## src/rtl/ckt_3bit_input.sv

```systemverilog
// ckt_3bit_input: registered relation checker for two 3-bit operands.
// Each rising edge samples a and b and registers five flags:
// Gray-code match, excess-3 match, unsigned greater/less, and
// "no code relation". Outputs are registered only, so there is no
// combinational path from the operands to the flags.

module ckt_3bit_input #(
    parameter int W = 3
) (
    input  logic         clk,
    input  logic         rst,
    input  logic [W-1:0] a,
    input  logic [W-1:0] b,
    output logic         gray,
    output logic         excess_3,
    output logic         more,
    output logic         less,
    output logic         no_relation
);

    // Reflected binary Gray code of a binary value.
    function automatic logic [W-1:0] gray_code(input logic [W-1:0] value);
        return value ^ (value >> 1);
    endfunction

    // Excess-3 code; the sum is truncated to W bits, so 5..7 wrap to 0..2.
    function automatic logic [W-1:0] excess3_code(input logic [W-1:0] value);
        logic [W-1:0] three;
        three = W'(3);
        return value + three;
    endfunction

    logic gray_next;
    logic excess_3_next;
    logic more_next;
    logic less_next;
    logic no_relation_next;

    // Evaluate every relation for the operands currently on the inputs.
    // NOTE: each signal gets a default first so no path through this block
    // leaves a value unassigned, which would otherwise infer a latch.
    always_comb begin
        gray_next        = 1'b0;
        excess_3_next    = 1'b0;
        more_next        = 1'b0;
        less_next        = 1'b0;
        no_relation_next = 1'b0;

        gray_next        = (b == gray_code(a));
        excess_3_next    = (b == excess3_code(a));
        more_next        = (a > b);
        less_next        = (a < b);
        no_relation_next = !(gray_next || excess_3_next);
    end

    // Register the flags; reset wins over the sampled operands.
    // NOTE: state is updated with non-blocking assignments so every flag
    // captures values from before the edge, independent of statement order.
    always_ff @(posedge clk) begin
        if (rst) begin
            gray        <= 1'b0;
            excess_3    <= 1'b0;
            more        <= 1'b0;
            less        <= 1'b0;
            no_relation <= 1'b0;
        end else begin
            gray        <= gray_next;
            excess_3    <= excess_3_next;
            more        <= more_next;
            less        <= less_next;
            no_relation <= no_relation_next;
        end
    end

endmodule

```

## config.mk

```make
export PLATFORM = asap7
export DESIGN_NAME = ckt_3bit_input
export DESIGN_NICKNAME = d
export VERILOG_FILES = /design/src/rtl/ckt_3bit_input.sv
export SDC_FILE = /design/constraint.sdc
export NUM_CORES = 1
export LEC_CHECK = 0
export ABC_AREA = 1
export BUFFER_PORTS_ARGS = -buffer_cell BUFx2_ASAP7_75t_R
export CAP_MARGIN = 20
export CORE_AREA = 1 1 5.1 5.3
export CORNER = WC
export DETAILED_ROUTE_END_ITERATION = 8
export DIE_AREA = 0 0 6.1 6.3
export HOLD_SLACK_MARGIN = 3.0
export MAX_ROUTING_LAYER = M5
export PLACE_DENSITY = 0.57
export SYNTH_ARGS = -nofsm -noshare
export SYNTH_HDL_FRONTEND = slang
export SYNTH_SLANG_ARGS = --single-unit
export TNS_END_PERCENT = 5
```

## constraint.sdc

```tcl
# times in ps, capacitances in fF
create_clock -name clk -period 290 [get_ports clk]
set_clock_uncertainty 10 [all_clocks]
set_input_delay 58 -clock clk [delete_from_list [all_inputs] [get_ports clk]]
set_output_delay 58 -clock clk [all_outputs]
set_load 0.5 [all_outputs]
```

# [Word level (Yosys, flattened, before mapping)]
# Cells that the tools add are included.
[totals] wordCells=13 register_bits=5
[op_classes] reduce_logical=2 eq_ne=2 bitwise=1 magnitude_cmp=2 addsub=1
[ops] cell="$eq 3x3->1" n=2
[ops] cell="$add 3x2->3 const B" n=1
[ops] cell="$gt 3x3->1" n=1
[ops] cell="$lt 3x3->1" n=1
[ops] cell="$xor 3x2->3" n=1
[ops] cell="$logic_not 1->1" n=1
[ops] cell="$logic_or 1x1->1" n=1

# [Depth between registers and ports, before layout]
# Gate-level depths: netlist (run 1).
[depth] word_depth=4 ltp_mapped=6 depth_no_buf=6

# [Least setup slack after synthesis (run 1)]
# Ideal clock, no wire load.
[synth_timing] kind="input port to flip-flop" start="in b[0]" end="reg no_relation" t_arrival_ps=206.1 cell_stages=6 path_slack_ps=44.6 path_buffers=0 required_time_ps=250.7 path_cell_list="INVx2 NAND2x1 NAND2x2 XOR2x2 NOR2x1 NOR2x2"
[synth_via] elab_chain_len=3
[synth_rtl] element="from (decl)" line_no="13" rtl="input logic [W-1:0] b,"
[synth_rtl] element="$eq 3x3->1, on equally long branches" line_no="49, 50"
[synth_rtl] element="$logic_or 1x1->1 (*)" line_no="53" rtl="no_relation_next = !(gray_next || excess_3_next);"
[synth_rtl] element="$logic_not 1->1 (*)" line_no="53"
[synth_rtl] element="to (signal assigned)" line_no="71" rtl="no_relation <= no_relation_next;"
[synth_rtl] element="to (decl)" line_no="18" rtl="output logic no_relation"
# Every way passes the cells marked *; elsewhere a longest branch is shown, timed or not.
# A chain may end at the register's enable or synchronous reset.

# [Final worst setup path (run 1)]
[layout_timing] start="reg gray" end="out gray"
[layout_lines] element="from (decl)" line_no="14" rtl="output logic gray,"
[layout_lines] element="from (signal assigned)" line_no="67" rtl="gray <= gray_next;"
# No word-level cell between the ends.

==> flow_metrics.tcl, run 1 <==
set metrics [dict create \
    crit_fanout 1 \
    whs_ps 28.48 \
    place_hpwl_um 70.10 \
    wirelength_um 71 \
    worstPathRequired_ps 222 \
    dr.pass1.iters 1 \
    multi_input_area_um2 3.485 \
    cts_buffer_depth 2 \
    grt_overflow 0 \
    clock_sinks 5 \
    crit_path_max_incr_delay_ps 73 \
    leakage_nw 75.41 \
    die-area_um2 38.43 \
    path_cells "INVx1 -> BUFx2" \
    gp_congestion 0.4838 \
    syn_nets 56 \
    placementRows 15 \
    cp.arrival_ps 166 \
    yosys_warnings 1 \
    fmax_mhz 4279 \
    placed_cells 91 \
    antenna_cells 0 \
    ys_seq_area_share_pct 25.97 \
    die_h_um 6.300 \
    register_area_um2 1.458 \
    initial_core_util_pct 34.22 \
    netlist_top_cells_area "DFFHQNx1 (26%), AOI21x1 (10%), NAND2x1 (9.4%)" \
    syn_avg_cell_area_um2 0.1169 \
    cp_top_family "flip-flops" \
    wl_m3_um 34 \
    fin_cells 95 \
    worst_slew_pin_slew_ps 59.99 \
    power.density_mw_per_mm2 6554 \
    cts_max_level 1 \
    die_w_um 6.100 \
    fin_ws_ps 56.30 \
    pin_count 13 \
    nFillCells 101 \
    synth.top_cell.area_share_pct 25.97 \
    drtIter0Drc 0 \
    setup_violations 0 \
    drv_cap 0 \
    dr.max_layer_used "M5" \
    syn_area_um2 5.613 \
    cts_hold_buf 0 \
    drc_errors 0 \
    crit_type "reg -> out" \
    hold_violations 0 \
    wl_m4_um 7 \
    grt.total_usage_pct 3.778 \
    viasPerCell 3.947 \
    yosysTopAreaCell "DFFHQNx1" \
    cts-root-buf "BUFx2" \
    ir_drop_mv 1.467 \
    rsz0062_at_grt "false" \
    cp-start-kind "flop" \
    cts_resized 0 \
    path_clk_slew_ps 18 \
    m2Wirelength_um 23 \
    final_common_cell "BUFx2" \
    drive_above_1_share_pct 44.62 \
    cp_slowest_cell "DFFHQNx1" \
    cts_made_buffers 3 \
    ys_ff_latch 5 \
    critPathCaptureType "output pin" \
    area_delta_synth_final_pct 37.67 \
    cts_tree "done" \
    avgRoutedWirePerCell_um 0.7474 \
    via_count 375 \
    drv_slew 0 \
    place_ws_ps 0.3949 \
    synthCells 48 \
    tns_ps 0 \
    portBuffers 12 \
    grt_max_degree 6 \
    postCtsSetupBuffers 0 \
    min_period_ps 233.7 \
    relSlewSlack_pct 81.25 \
    hp-class "in -> reg" \
    grt_pass1_wl_um 136 \
    grt_pass1_vias 407 \
    final_cell_mix "BUFx2 (17), INVx1 (9), NAND2x1 (6)" \
    crit_buf_inv 2 \
    status "finished clean" \
    core_um2 16.40 \
    ant_nets 0 \
    final_nets 74 \
    synth.distinct_cells 16 \
    finalCritPeriodShare_pct 80.58 \
]
-- final cells by class --
class | instances | share of cell area, %
Tap cell | 30 | 11.32
Inverter | 13 | 8.679
Clock buffer | 4 | 3.774
Sequential cell | 5 | 18.87
Multi-Input combinational cell | 30 | 45.09
Timing Repair Buffer | 13 | 12.26
-- through the flow --
stage	power, mW	utilization, %	cell area [um^2]
2_1_floorplan	0.02975	-	5.613
3_3_place_gp	0.03442	45.33	7.436
3_5_place_dp	0.03450	45.33	7.436
4_1_cts	0.05122	47.11	7.727
5_1_grt	0.05257	47.11	7.727
6_report	0.05064	47.11	7.727
-- cell usage after synthesis --
master and count:
NOR3x1 2, INVx1 9, AOI21x1 5, INVx3 3, OAI21x1 3, XOR2x2 3
XOR2x1 1, INVx2 1, OR2x2 1, AO21x1 1, NOR2x1 4, NOR2x2 1
AND2x2 1, DFFHQNx1 5, NAND2x1 6, NAND2x2 2
-- where the power goes --
part | switching, mW | internal, mW
clock network | 0.00610 | 0.0107
registers | 0.000299 | 0.0178
logic | 0.00855 | 0.00710
total | 0.0149 | 0.0356
-- worst paths after layout --
| path | depth (start not counted) | to | slack, ps | startpoint |
|---|---|---|---|---|
| worst min-delay path | 2 | gray$_SDFF_PP0_ | 28 | rst |
| worst max-delay path | 2 | gray | 56 | gray$_SDFF_PP0_ |
-- logic make-up (layout without fill, tap and decap cells) --
logic type	Yosys count	count (layout)	share of synthesized area (%)
flops	5	5	25.97
simple gates	17	17	32.21
buf+inv	13	30	11.95
xor+xnor	4	4	11.69
compound gates	9	9	18.18
-- sequential cells by signal (all words and copies together), names as in the netlist --
| register | cells |
|---|---|
| less | 1 |
| no_relation | 1 |
| gray | 1 |
| excess_3 | 1 |
| more | 1 |
-- metal layers --
layer / up-vias / track usage (%)
M1: 173 / -
M2: 177 / 4.811
M3: 16 / 5.452
M4: 9 / 1.491
M5: 0 / 2.612
M6: 0 / -
M7: - / -
(Power assumes the default switching activity.)
==> run 2, diff against run 1 <==
--- a/config.mk
+++ b/config.mk
@@ -14,7 +14,7 @@
 export DIE_AREA = 0 0 6.1 6.3
 export HOLD_SLACK_MARGIN = 3.0
 export MAX_ROUTING_LAYER = M5
-export PLACE_DENSITY = 0.57
+export PLACE_DENSITY = 0.59
 export SYNTH_ARGS = -nofsm -noshare
 export SYNTH_HDL_FRONTEND = slang
 export SYNTH_SLANG_ARGS = --single-unit
==> constraint.sdc (replaced) <==
# times in ps, capacitances in fF
create_clock -name clk -period 200 [get_ports clk]
set_clock_uncertainty 10 [all_clocks]
set_input_delay 40 -clock clk [delete_from_list [all_inputs] [get_ports clk]]
set_output_delay 40 -clock clk [all_outputs]
set_load 0.5 [all_outputs]
==> run 2 against run 1 <==
- the flow now finishes with violations (negative setup slack)
- clock power is 46% higher
- routed wire length is 9.9% higher
- non-clock buffer count is 7 higher
- clock-buffer cell count stayed put
- sequential power is 45% higher
- combinational power is 76% higher
- critical path depth stayed put
- final area is 11% higher
- critical path type unchanged
==> flow_metrics.tcl, run 2 (same netlist as run 1, synthesis figures left out) <==
set metrics [dict create \
    nFillCells 107 \
    place_ws_ps -73.14 \
    drv_cap 0 \
    hp-class "in -> reg" \
    cp.arrival_ps 166 \
    ir_drop_mv 2.251 \
    power.density_mw_per_mm2 9107 \
    postCtsSetupBuffers 0 \
    antenna_cells 0 \
    m2Wirelength_um 25 \
    final_nets 81 \
    area_delta_synth_final_pct 53.25 \
    violations "negative setup slack" \
    drc_errors 0 \
    grt_overflow 0 \
    place_hpwl_um 77.90 \
    grt_max_degree 6 \
    drtIter0Drc 1 \
    grt.total_usage_pct 4.107 \
    path_clk_slew_ps 18 \
    cts-root-buf "BUFx2" \
    portBuffers 12 \
    core_um2 16.40 \
    crit_type "reg -> out" \
    initial_core_util_pct 34.22 \
    dr.pass1.iters 2 \
    placed_cells 98 \
    placementRows 15 \
    hold_violations 0 \
    fin_ws_ps -16.42 \
    cts_max_level 1 \
    crit_path_end "no_relation" \
    pin_count 13 \
    via_count 402 \
    drv_slew 0 \
    wl_m3_um 38 \
    cts_buffer_depth 2 \
    viasPerCell 3.941 \
    fin_area_um2 8.602 \
    grt_pass1_wl_um 152 \
    cp-start-kind "flop" \
    status "finished with violations" \
    startpoint "no_relation$_SDFF_PP0_" \
    setup_violations 5 \
    drive_above_1_share_pct 54.17 \
    rsz0062_at_grt "true" \
    wirelength_um 78 \
    die_h_um 6.300 \
    final_cell_mix "BUFx2 (16), INVx1 (9), BUFx3 (8)" \
    die_w_um 6.100 \
    dr.max_layer_used "M5" \
    placed_area_um2 8.092 \
    utilization_pct 52.44 \
    multi_input_area_um2 3.660 \
    gp_congestion 0.4771 \
    worstPathRequired_ps 150 \
    die-area_um2 38.43 \
    ant_nets 0 \
    cts_tree "done" \
    avgRoutedWirePerCell_um 0.7647 \
    crit_fanout 1 \
    tns_ps -77.12 \
    finalCritPeriodShare_pct 108.2 \
    min_period_ps 216.4 \
    worst_slew_pin_slew_ps 42.74 \
    cts_made_buffers 3 \
    fin_cells 102 \
    grt_pass1_vias 428 \
    clock_sinks 5 \
    fmax_mhz 4621 \
    wl_m4_um 10 \
    relSlewSlack_pct 86.64 \
    register_area_um2 1.458 \
    critPathCaptureType "output pin" \
    leakage_nw 90.92 \
    final_common_cell "BUFx2" \
]
==> run 2: cell count changes in the layout (fill, tap and decap cells not counted), sizes merged <==
cell / delta
BUF: +7
==> run 2: timing repair <==
action	in CTS	in global routing
gates resized for setup	6	3
hold endpoints to repair	0	0
pin swaps	1	1
hold buffers	0	0
setup endpoints to repair	7	8
==> run 2: where the power goes <==
group          internal (mW)  total [mW]  switching [mW]
Clock                 0.0156      0.0245         0.00890
Combinational         0.0136      0.0276          0.0140
Sequential            0.0258      0.0263        0.000451
==> run 2: final cells by class <==
type | instances | share of cell area [%]
Timing Repair Buffer | 20 | 18.31
Inverter | 13 | 8.644
Clock buffer | 4 | 3.390
Multi-Input combinational cell | 30 | 42.54
Tap cell | 30 | 10.17
Sequential cell | 5 | 16.95
==> run 2: metrics by stage <==
stage | power, mW | hold slack (ps)
final | 0.07834 | 17.00
after global routing | 0.08202 | 18.44
after CTS | 0.07867 | 16.77
after detailed placement | 0.05345 | 74.60
after global placement | 0.05329 | 74.95
after floorplan | 0.04349 | 28.71
==> run 2: metal layers <==
metal  vias to the layer above  track usage (%)
M7                           -                -
M6                           0                -
M5                           0            2.285
M4                           7            1.835
M3                          15            6.103
M2                         192            5.344
M1                         188                -
==> run 2: worst min-delay path by stage <==
| stage | start | end | slack, ps | depth (start not counted) |
|---|---|---|---|---|
| floorplan | rst | gray$_SDFF_PP0_ | 29 | 1 |
| global placement | rst | more$_SDFF_PP0_ | 75 | 3 |
| detailed placement | rst | more$_SDFF_PP0_ | 75 | 3 |
| CTS | rst | more$_SDFF_PP0_ | 17 | 3 |
| global route | rst | more$_SDFF_PP0_ | 18 | 3 |
| finish | rst | more$_SDFF_PP0_ | 17 | 3 |
==> run 2: worst max-delay path, cell delays in order, from the launching register on <==
cell and delay, ps:
DFFHQNx1 73, INVx1 18, BUFx3 25
==> run 3, diff against run 2 <==
--- a/config.mk
+++ b/config.mk
@@ -5,7 +5,6 @@
 export SDC_FILE = /design/constraint.sdc
 export NUM_CORES = 1
 export LEC_CHECK = 0
-export ABC_AREA = 1
 export BUFFER_PORTS_ARGS = -buffer_cell BUFx2_ASAP7_75t_R
 export CAP_MARGIN = 20
 export CORE_AREA = 1 1 5.1 5.3
@@ -14,7 +13,7 @@
 export DIE_AREA = 0 0 6.1 6.3
 export HOLD_SLACK_MARGIN = 3.0
 export MAX_ROUTING_LAYER = M5
-export PLACE_DENSITY = 0.59
+export PLACE_DENSITY = 0.56
 export SYNTH_ARGS = -nofsm -noshare
 export SYNTH_HDL_FRONTEND = slang
 export SYNTH_SLANG_ARGS = --single-unit
==> run 3 against run 2 <==
- the flow still finishes with violations (negative setup slack)
- via count is 3.7% higher
- cell count is 4.9% lower
- global-route usage hardly changed
- clock power hardly changed
- area after synthesis is 7.8% lower
- critical endpoint is now more
- largest power group is now registers
- highest routed layer unchanged
==> flow_metrics.tcl, run 3 <==
set metrics [dict create \
    grt.total_usage_pct 4.104 \
    drc_errors 0 \
    synth_most_common_cell "INVx1" \
    multi_input_area_um2 2.960 \
    hold_path_depth 3 \
    clock_sinks 5 \
    power.density_mw_per_mm2 9325 \
    grt_most_used_layer "M3" \
    drive_above_1_share_pct 49.25 \
    area_delta_synth_final_pct 47.32 \
    relSlewSlack_pct 87.92 \
    setup_violations 6 \
    tns_ps -81.90 \
    place_hpwl_um 77.90 \
    cp.arrival_ps 166 \
    cts_tree "done" \
    cp-start-kind "flop" \
    syn_nets 55 \
    via_count 417 \
    status "finished with violations" \
    syn_area_um2 5.176 \
    yosysTopAreaCell "DFFHQNx1" \
    drv_cap 0 \
    cp_slowest_cell "DFFHQNx1" \
    crit_path_max_incr_delay_ps 73 \
    gp_congestion 0.4954 \
    portBuffers 12 \
    antenna_cells 0 \
    grt_use_m4_pct 1.606 \
    initial_core_util_pct 31.56 \
    yosys_warnings 1 \
    nFillCells 100 \
    place_ws_ps -74.51 \
    synth.distinct_cells 21 \
    synthCells 47 \
    grt_use_m3_pct 6.103 \
    hold_violations 0 \
    syn_avg_cell_area_um2 0.1101 \
    crit_buf_inv 2 \
    die_h_um 6.300 \
    netlist_top_cells_area "DFFHQNx1 (28%), INVx1 (12%), OR3x1 (6.8%)" \
    ir_drop_mv 1.919 \
    ys_seq_area_share_pct 28.17 \
    p_total_mw 0.07110 \
    path_cells "INVx1 -> BUFx3" \
    worst_slew_pin_slew_ps 38.66 \
    leakage_nw 83.49 \
    min_period_ps 215.8 \
    rsz0062_at_grt "true" \
    finalCritPeriodShare_pct 107.9 \
    violations "negative setup slack" \
    pin_count 13 \
    drv_slew 0 \
    die-area_um2 38.43 \
    final_nets 76 \
    crit_fanout 1 \
    ys.flop_type "DFFHQNx1" \
    grt_pass1_wl_um 152 \
    postSynth.asyncResetShare_pct 0 \
    cp_top_family "flip-flops" \
    avgRoutedWirePerCell_um 0.8969 \
    grt_pass1_vias 448 \
    cts_buffer_depth 2 \
    final_cell_mix "INVx1 (11), BUFx2 (11), BUFx3 (10)" \
    holdCritStartpoint "rst" \
    grt_overflow 0 \
    wirelength_um 87 \
    die_w_um 6.100 \
    cts-root-buf "BUFx2" \
    synth.top_cell.area_share_pct 28.17 \
    grt_max_degree 8 \
    postCtsSetupBuffers 0 \
    cts_max_level 1 \
    viasPerCell 4.299 \
    path_clk_slew_ps 18 \
    ant_nets 0 \
    fmax_mhz 4634 \
    drtIter0Drc 5 \
    crit_type "reg -> out" \
    cts_made_buffers 3 \
    core_um2 16.40 \
    ys_ff_latch 5 \
    worstPathRequired_ps 150 \
    fin_ws_ps -15.80 \
    dr.pass1.iters 2 \
    synth_commonest_cells "INVx1 (14), DFFHQNx1 (5), OR3x1 (4), NAND2x1 (3)" \
    hp-class "in -> reg" \
    placementRows 15 \
    critPathCaptureType "output pin" \
    min_to "less$_SDFF_PP0_" \
    register_area_um2 1.458 \
    use_m2_pct 5.738 \
    whs_ps 20.36 \
]
-- run 3: cell count changes after synthesis, sizes merged, moves of 2 or more --
cell / delta
AOI21: -3
AND3: +2
NOR2: -5
AND4: +2
OR3: +4
OA21: +2
XOR2: -3
XNOR2: +2
OA211: +2
NAND2: -5
OAI21: -2
-- run 3: kinds of logic after synthesis --
kind of cell,synth area share (%)
AO/OA/AOI/OAI,19.72
XOR/XNOR,9.577
buffers and inverters,14.65
flip-flops,28.17
AND/OR/NAND/NOR,27.89
-- run 3: report_power, final --
group	switching, mW	internal [mW]
clock	0.00927	0.0156
sequential	0.000401	0.0255
combinational	0.00902	0.0113
total	0.0187	0.0523
-- run 3: stage by stage --
| stage | std cells | area, um^2 | utilization [%] |
|---|---|---|---|
| global route | 97 | 7.625 | 46.49 |
| finish | 97 | 7.625 | 46.49 |
| floorplan | 47 | 5.307 | - |
| global placement | 93 | 7.173 | 43.73 |
| CTS | 97 | 7.582 | 46.22 |
| detailed placement | 93 | 7.173 | 43.73 |
-- run 3: worst max path at each step --
stage,start,endpoint,cells after the start
2_1_floorplan,a[1],no_relation$_SDFF_PP0_,5
3_3_place_gp,b[1],no_relation$_SDFF_PP0_,5
3_5_place_dp,b[1],no_relation$_SDFF_PP0_,5
4_1_cts,less$_SDFF_PP0_,less,2
5_1_grt,gray$_SDFF_PP0_,gray,2
6_report,more$_SDFF_PP0_,more,2
-- run 3: cell type report --
cell class / count / area share (%)
Multi-Input combinational cell: 27 / 38.81
Sequential cell: 5 / 19.12
Timing Repair Buffer: 17 / 18.16
Tap cell: 30 / 11.47
Inverter: 14 / 8.604
Clock buffer: 4 / 3.824
-- run 3: layer usage --
metal  vias up  share of wire (%)  wire [um]
M1         189                  -          -
M2         204                 39         34
M3          19                 46         40
M4           5                 10          9
M5           0                2.3          2
M6           0                  0          0
M7           -                  0          0
-- run 3: what timing repair did --
action / CTS / global route
resized for setup: 8 / 3
endpoints found under the hold margin: 0 / 0
pin swaps: 0 / 1
endpoints found under the setup margin: 9 / 9
hold buffers: 0 / 0
-- run 3: tightest hold or removal path, delay by kind of cell --
family	cells	cell delay [ps]
buffers and inverters	2	32
and+or+nand+nor	1	29
